==> src/rtl/dmem_arbiter.sv <==
// Two-master data-memory arbiter: core LSU (M0) and debug/DMA loader (M1).
// Each cycle it grants at most one master and routes that master's address,
// write data and write enable to the single-port memory. Read data comes back
// registered to the granted master. A locking master keeps ownership, but the
// hold counter bounds the lock so a waiting master cannot starve.
module dmem_arbiter #(
    parameter int unsigned DATA_W   = 32,
    parameter int unsigned MAX_HOLD = 8
) (
    input  logic              CLK,
    input  logic              RST_n,
    input  logic              M0_REQ,
    input  logic              M0_WE,
    input  logic              M0_LOCK,
    input  logic [DATA_W-1:0] M0_A,
    input  logic [DATA_W-1:0] M0_WD,
    output logic              M0_GNT,
    output logic              M0_RVALID,
    output logic [DATA_W-1:0] M0_RD,
    input  logic              M1_REQ,
    input  logic              M1_WE,
    input  logic              M1_LOCK,
    input  logic [DATA_W-1:0] M1_A,
    input  logic [DATA_W-1:0] M1_WD,
    output logic              M1_GNT,
    output logic              M1_RVALID,
    output logic [DATA_W-1:0] M1_RD,
    output logic [DATA_W-1:0] MEM_A,
    output logic [DATA_W-1:0] MEM_WD,
    output logic              MEM_WE,
    input  logic [DATA_W-1:0] MEM_RD
);

    localparam logic [7:0] HOLD_MAX = 8'(MAX_HOLD);

    typedef enum logic [1:0] {
        IDLE = 2'd0,
        OWN0 = 2'd1,
        OWN1 = 2'd2
    } state_t;

    state_t     state, state_n;
    logic       ptr, ptr_n;
    logic [7:0] hold, hold_n;
    logic       g0, g1;
    logic       idle_g0, idle_g1;
    logic [7:0] hold_inc;

    // Grant selection; everything is held off while reset is asserted
    always_comb begin
        g0 = 1'b0;
        g1 = 1'b0;
        // Resolution used when no one owns the memory (or the owner dropped REQ)
        idle_g0 = M0_REQ & (~M1_REQ | ~ptr);
        idle_g1 = M1_REQ & (~M0_REQ |  ptr);
        unique case (state)
            OWN0: begin
                if (M0_REQ) begin
                    if ((hold == HOLD_MAX) && M1_REQ) g1 = 1'b1;
                    else                              g0 = 1'b1;
                end else begin
                    g0 = idle_g0;
                    g1 = idle_g1;
                end
            end
            OWN1: begin
                if (M1_REQ) begin
                    if ((hold == HOLD_MAX) && M0_REQ) g0 = 1'b1;
                    else                              g1 = 1'b1;
                end else begin
                    g0 = idle_g0;
                    g1 = idle_g1;
                end
            end
            default: begin
                g0 = idle_g0;
                g1 = idle_g1;
            end
        endcase
        if (!RST_n) begin
            g0 = 1'b0;
            g1 = 1'b0;
        end
    end

    // Memory-side mux driven by whichever master is granted
    always_comb begin
        M0_GNT = g0;
        M1_GNT = g1;
        MEM_A  = '0;
        MEM_WD = '0;
        MEM_WE = 1'b0;
        if (g0) begin
            MEM_A  = M0_A;
            MEM_WD = M0_WD;
            MEM_WE = M0_WE;
        end else if (g1) begin
            MEM_A  = M1_A;
            MEM_WD = M1_WD;
            MEM_WE = M1_WE;
        end
    end

    // Next state, round-robin pointer and saturating hold count
    always_comb begin
        state_n  = IDLE;
        ptr_n    = ptr;
        hold_n   = '0;
        hold_inc = (hold == HOLD_MAX) ? hold : hold + 8'd1;
        if (g0) begin
            ptr_n   = 1'b1;
            state_n = M0_LOCK ? OWN0 : IDLE;
            hold_n  = (state == OWN0) ? hold_inc : 8'd1;
        end else if (g1) begin
            ptr_n   = 1'b0;
            state_n = M1_LOCK ? OWN1 : IDLE;
            hold_n  = (state == OWN1) ? hold_inc : 8'd1;
        end
    end

    // Arbitration state register
    always_ff @(posedge CLK or negedge RST_n) begin
        if (!RST_n) begin
            state <= IDLE;
            ptr   <= 1'b0;
            hold  <= '0;
        end else begin
            state <= state_n;
            ptr   <= ptr_n;
            hold  <= hold_n;
        end
    end

    // Read return: capture memory data for the master granted a read
    always_ff @(posedge CLK or negedge RST_n) begin
        if (!RST_n) begin
            M0_RVALID <= 1'b0;
            M1_RVALID <= 1'b0;
            M0_RD     <= '0;
            M1_RD     <= '0;
        end else begin
            M0_RVALID <= g0 & ~M0_WE;
            M1_RVALID <= g1 & ~M1_WE;
            if (g0 && !M0_WE) M0_RD <= MEM_RD;
            if (g1 && !M1_WE) M1_RD <= MEM_RD;
        end
    end

endmodule

==> config.mk <==
export PLATFORM = ihp-sg13g2
export DESIGN_NAME = dmem_arbiter
export DESIGN_NICKNAME = d
export VERILOG_FILES = /design/src/rtl/dmem_arbiter.sv
export SDC_FILE = /design/constraint.sdc
export NUM_CORES = 1
export LEC_CHECK = 0
export BUFFER_PORTS_ARGS = -buffer_cell sg13g2_buf_2
export CAP_MARGIN = 20
export CORE_MARGIN = 20
export CORE_UTILIZATION = 45
export DETAILED_ROUTE_END_ITERATION = 10
export GPL_TIMING_DRIVEN = 0
export HOLD_SLACK_MARGIN = 0.02
export MAX_ROUTING_LAYER = Metal4
export PLACE_DENSITY = 0.83
export RECOVER_POWER = 50
export SYNTH_ARGS = -nofsm -noshare
export SYNTH_HDL_FRONTEND = slang
export SYNTH_SLANG_ARGS = --single-unit
export TNS_END_PERCENT = 10
==> constraint.sdc <==
create_clock -name CLK -period 1.5 [get_ports CLK]
set_input_delay 0.3 -clock CLK [delete_from_list [all_inputs] [get_ports CLK]]
set_output_delay 0.3 -clock CLK [all_outputs]
set_load 0.02 [all_outputs]
# Yosys cells after proc, flatten, opt, wreduce, memory -nomap -nowiden
# Index checks and enable logic that the tools add are counted.
totals:
  reg_bits: 77
  in_bits: 168
  out_inout_bits: 133
  word_cells: 58
classes:
  n_addsub: 1
  eq_ne: 3
  mux: 29
  bitwise: 11
  n_reduce_logical: 7
ops:
  columns: ["op", "n"]
  rows:
  - ["32-bit 2-to-1 mux", 4]
  - ["8-bit 2-to-1 mux", 5]
  - ["1-bit 2-to-1 mux", 15]
  - ["8-bit by 1-bit adder with 8-bit output, second input constant", 1]
  - ["8-bit by 4-bit == test with 1-bit output, second input constant", 1]
  - ["2-bit 2-to-1 mux", 3]
  - ["1-bit inverter", 5]
  - ["1-bit bitwise AND", 4]
  - ["1-bit logical AND", 4]
  - ["1-bit case mux with 2 select lines", 2]
  - ["2-bit by 1-bit == test with 1-bit output, second input constant", 1]
  - ["2-bit == test, second input constant", 1]
  - ["1-bit logical NOT", 2]
  - ["1-bit bitwise OR", 2]
  - ["2-bit nonzero test", 1]

# Longest topological paths before layout
logic_depth:
  ltp_word: 8
  depth_mapped: 9
  ltp_nobuf: 5

# Least setup slack after synthesis
# Ideal clock, no wire load.
synth_timing:
  kind: "reg-to-output"
  from: "reg hold[2]"
  to: "out MEM_A[14]"
  arrival_ns: 1.213
  t_required_ns: 1.200
  path_slack_ns: -0.013
  stages_incl_launch_ff: 10
  n_path_buf: 4
  cell_sequence: "dfrbpq_1 nor4_2 nand4_1 buf_4 mux2_1 nor2_1 buf_2 buf_8 buf_2 o21ai_1"
synth_between:
  elab_chain_len: 8
  word_cells_on_any_way: 17
synth_lines:
  columns: ["item", "line", "source"]
  rows:
  - ["start, declared", "44", "logic [7:0] hold, hold_n;"]
  - ["start signal, assigned", "130", "hold <= hold_n;"]
  - ["8-bit by 4-bit == test with 1-bit output *", "59, 68", null]
  - ["1-bit logical AND, on equally long branches", "68, 59", null]
  - ["1-bit 2-to-1 mux, on equally long branches", "68, 59", null]
  - ["1-bit 2-to-1 mux, on equally long branches", "67, 58", null]
  - ["1-bit case mux with 2 select lines", "56", "unique case (state)"]
  - ["1-bit 2-to-1 mux", "80", "if (!RST_n) begin"]
  - ["32-bit 2-to-1 mux", "97", "end else if (g1) begin"]
  - ["32-bit 2-to-1 mux *", "93", "if (g0) begin"]
  - ["end, declared", "28", "output logic [DATA_W-1:0] MEM_A,"]
# Mark *: on every way between the ends. The rest lies on a longest branch, timed or not.

# Worst setup path in the final report
layout_timing:
  from: "reg hold[7]"
  to: "out MEM_A[26]"
# Same word-level chain as after synthesis.

==> flow_summary.yaml <==
status:
  status: "finished with violations"
  violations: "max-fanout violations, negative setup slack"
cts:
  clockBufferDepth: 2
  clk_pin_slew_ns: 0.03
  cts_buffers: 17
  clock-sinks: 77
  cts_tree: "done"
  htree_levels: 4
  clk_latency_ns: 0.33
  root_buffer: "buf_4"
  hold_buffers: 0
power:
  p_leak_nw: 393.7
  powerDensity_mw_per_mm2: 568.2
  p_sw_frac: 0.2463
  pwr-share-comb: 0.276
  seq_power_share: 0.528
  power_switching_w: 0.001676
  ir_drop_mv: 5.791
  p_int_w: 0.005130
  clock_power_share: 0.196
cells_and_area:
  diodes: 0
  synthToLayoutAreaGrowth_pct: 59.16
  stdcell_area_sq_mm: 0.01198
  final_common_cell: "buf_2"
  drive_above_1_share: 0.4545
  mostFrequentLayoutCells: "buf_2 (297), o21ai_1 (135), inv_1 (74), dfrbpq_1 (72), mux2_1 (66)"
  final_nets: 981
  fill_cells: 634
  layout.cells.non_filler: 814
yosys:
  synth_area_leaders: "dfrbpq_1 (50%), o21ai_1 (16%), mux2_1 (16%)"
  netlist_area_sq_mm: 0.007526
  synth-seq-area-share: 0.5012
  syn_inst: 433
  ys_warn_count: 1
  synth.top_cell.area_share: 0.5012
  synth_area_leader_cell: "dfrbpq_1"
  ys_ff_latch: 77
  synthesis.nets: 601
  ys.flop_type: "dfrbpq_1"
  syn_area_per_cell_sq_um: 17.38
  synth_cell_types: 25
global_route:
  antenna_found_initial: 0
  track_usage: 0.1689
  grt_max_degree: 17
  grt.overflow.total: 0
  grt_pass1_vias: 4802
  grt_pass1_wl_um: 37560
drt:
  wire_per_inst_um: 32.97
  drc_errors: 0
  vias: 4693
  via_per_inst: 5.765
  drtAntennaViolNets: 0
  drtIter0Drc: 254
  totalWireLength_um: 26840
  first_pass_iters: 4
timing:
  tns_ns: -33.26
  finalCritPeriodShare: 1.364
  drv_fanout: 1
  tightestPinTransition_ns: 0.2578
  setup_ws_ns: -0.5462
  hold_violations: 0
  setup_viol: 96
  fin_crit_ns: 2.046
  relSlewSlack: 0.8972
  fin_worst_skew_ns: 0.005524
  fmax_mhz: 488.7
  drv_slew: 0
  grt_setup_unrepaired: "yes"
worst_hold_path:
  hold_path.class: "input pin to flop"
  hold_start: "M1_LOCK"
die:
  ios: 301
  nWellTaps: 0
  start_util: 0.4673
  die_area_sq_mm: 0.02867
  rows: 33
  coreArea_sq_mm: 0.01611
  die_h_um: 169.3
  die_x_um: 169.3
critical_path:
  cp_cell_sequence: "nor4_2 > nand4_1 > buf_4 > mux2_1 > buf_8 > buf_16 > buf_16 > buf_16 > buf_16 > buf_1 > o21ai_1 > o21ai_1 > buf_2"
  path_class: "flop to output port"
  ff2ff_setup_slack_ns: -0.11
  path_common_cell: "buf_16"
  cp-start-kind: "flop"
  critPathMaxFanout: 8
  r2r-start: "hold[7]"
  cp-end-kind: "output port"
  worstPathRequired_ns: 1.20
  max_stage_delay_ns: 0.19
  slowest_stage: "dfrbpq_2"
  worstPathArrival_ns: 1.75
  critPathLaunch: "hold[7]"
placed_design:
  post-dp-hpwl_um: 21390
  place_ws_ns: -0.8701
  io_buffers: 300
  place_area_sq_mm: 0.01055
  gp_congestion: 0.9637
  dpl.cell_count: 775
run:
  max_cap_violations: 0
[through the flow]
stage	total power (W)	hold WS [ns]	util
floorplan	0.004453	0.2958	-
global placement	0.005261	0.3077	0.6363
detailed placement	0.005340	0.3092	0.6552
CTS	0.006791	0.1109	0.7291
global route	0.007033	0.1021	0.7437
finish	0.006806	0.1214	0.7437
[sequential cells by signal (all words and copies together) (netlist names)]
signal / flops
M0_RD: 32
M0_RVALID: 1
M1_RD: 32
M1_RVALID: 1
hold: 8
ptr: 1
state: 2
[per-layer routing]
layer,part of all wire,up-vias,routed length [um],global-route usage
Metal2,0.45,2212,12080,0.2716
Metal4,0.047,0,1253,0.006260
Metal1,-,2280,-,-
Metal5,0,-,0,-
Metal3,0.50,201,13500,0.2145
[Yosys cell counts, types with 4 or more instances]
master,instances
buf_1,12
mux2_1,66
dfrbpq_1,77
inv_1,71
xor2_1,5
o21ai_1,135
buf_2,15
nor2_1,7
nand2_1,4
a21oi_1,8
nor2b_1,4
[final cells by class]
class | instances | area [sq um] | share of cell area
multi-input combinational | 250 | 2932 | 0.2448
sequential | 77 | 3781 | 0.3157
clock buffer | 17 | 391.9 | 0.03272
clock inverter | 3 | 16.33 | 0.001363
inverter | 71 | 386.5 | 0.03226
timing repair buffer | 362 | 3785 | 0.3160
buffer | 34 | 685.8 | 0.05726
[power groups by stage]
stage | registers [W] | clock network [W] | logic [W]
2_1_floorplan | 0.00387 | 0 | 0.000587
3_3_place_gp | 0.00360 | 0 | 0.00167
4_1_cts | 0.00360 | 0.00136 | 0.00184
3_5_place_dp | 0.00361 | 0 | 0.00173
5_1_grt | 0.00363 | 0.00143 | 0.00198
6_report | 0.00359 | 0.00134 | 0.00188
[timing repair]
item,CTS,global route
setup buffers,10,11
pin swaps,7,14
endpoints found under the setup margin,117,123
cloned,0,0
resized for setup,96,25
[final timing paths]
kind	depth (start not counted)	endpoint
min	2	state[1]
min in group asynchronous	2	state[1]
max	13	MEM_A[26]
min reg2reg	1	M1_RD[14]
max reg2reg	11	M1_RD[12]
max in group asynchronous	3	M1_RD[10]
[logic make-up after synthesis]
| logic type | share of synthesized area |
|---|---|
| compound gates | 0.1755 |
| xor+xnor | 0.01543 |
| buf+inv | 0.1111 |
| flops | 0.5012 |
| mux | 0.1591 |
| simple gates | 0.03761 |
[worst max-delay path, delay by kind of cell, from the launching register on]
family,cells,cell delay (ns)
buffers and inverters,8,0.66
and+or+nand+nor,2,0.26
DFF,1,0.19
muxes,1,0.15
AOI/OAI and AO/OA,2,0.15
No activity file was read; power rests on OpenSTA's default activity.
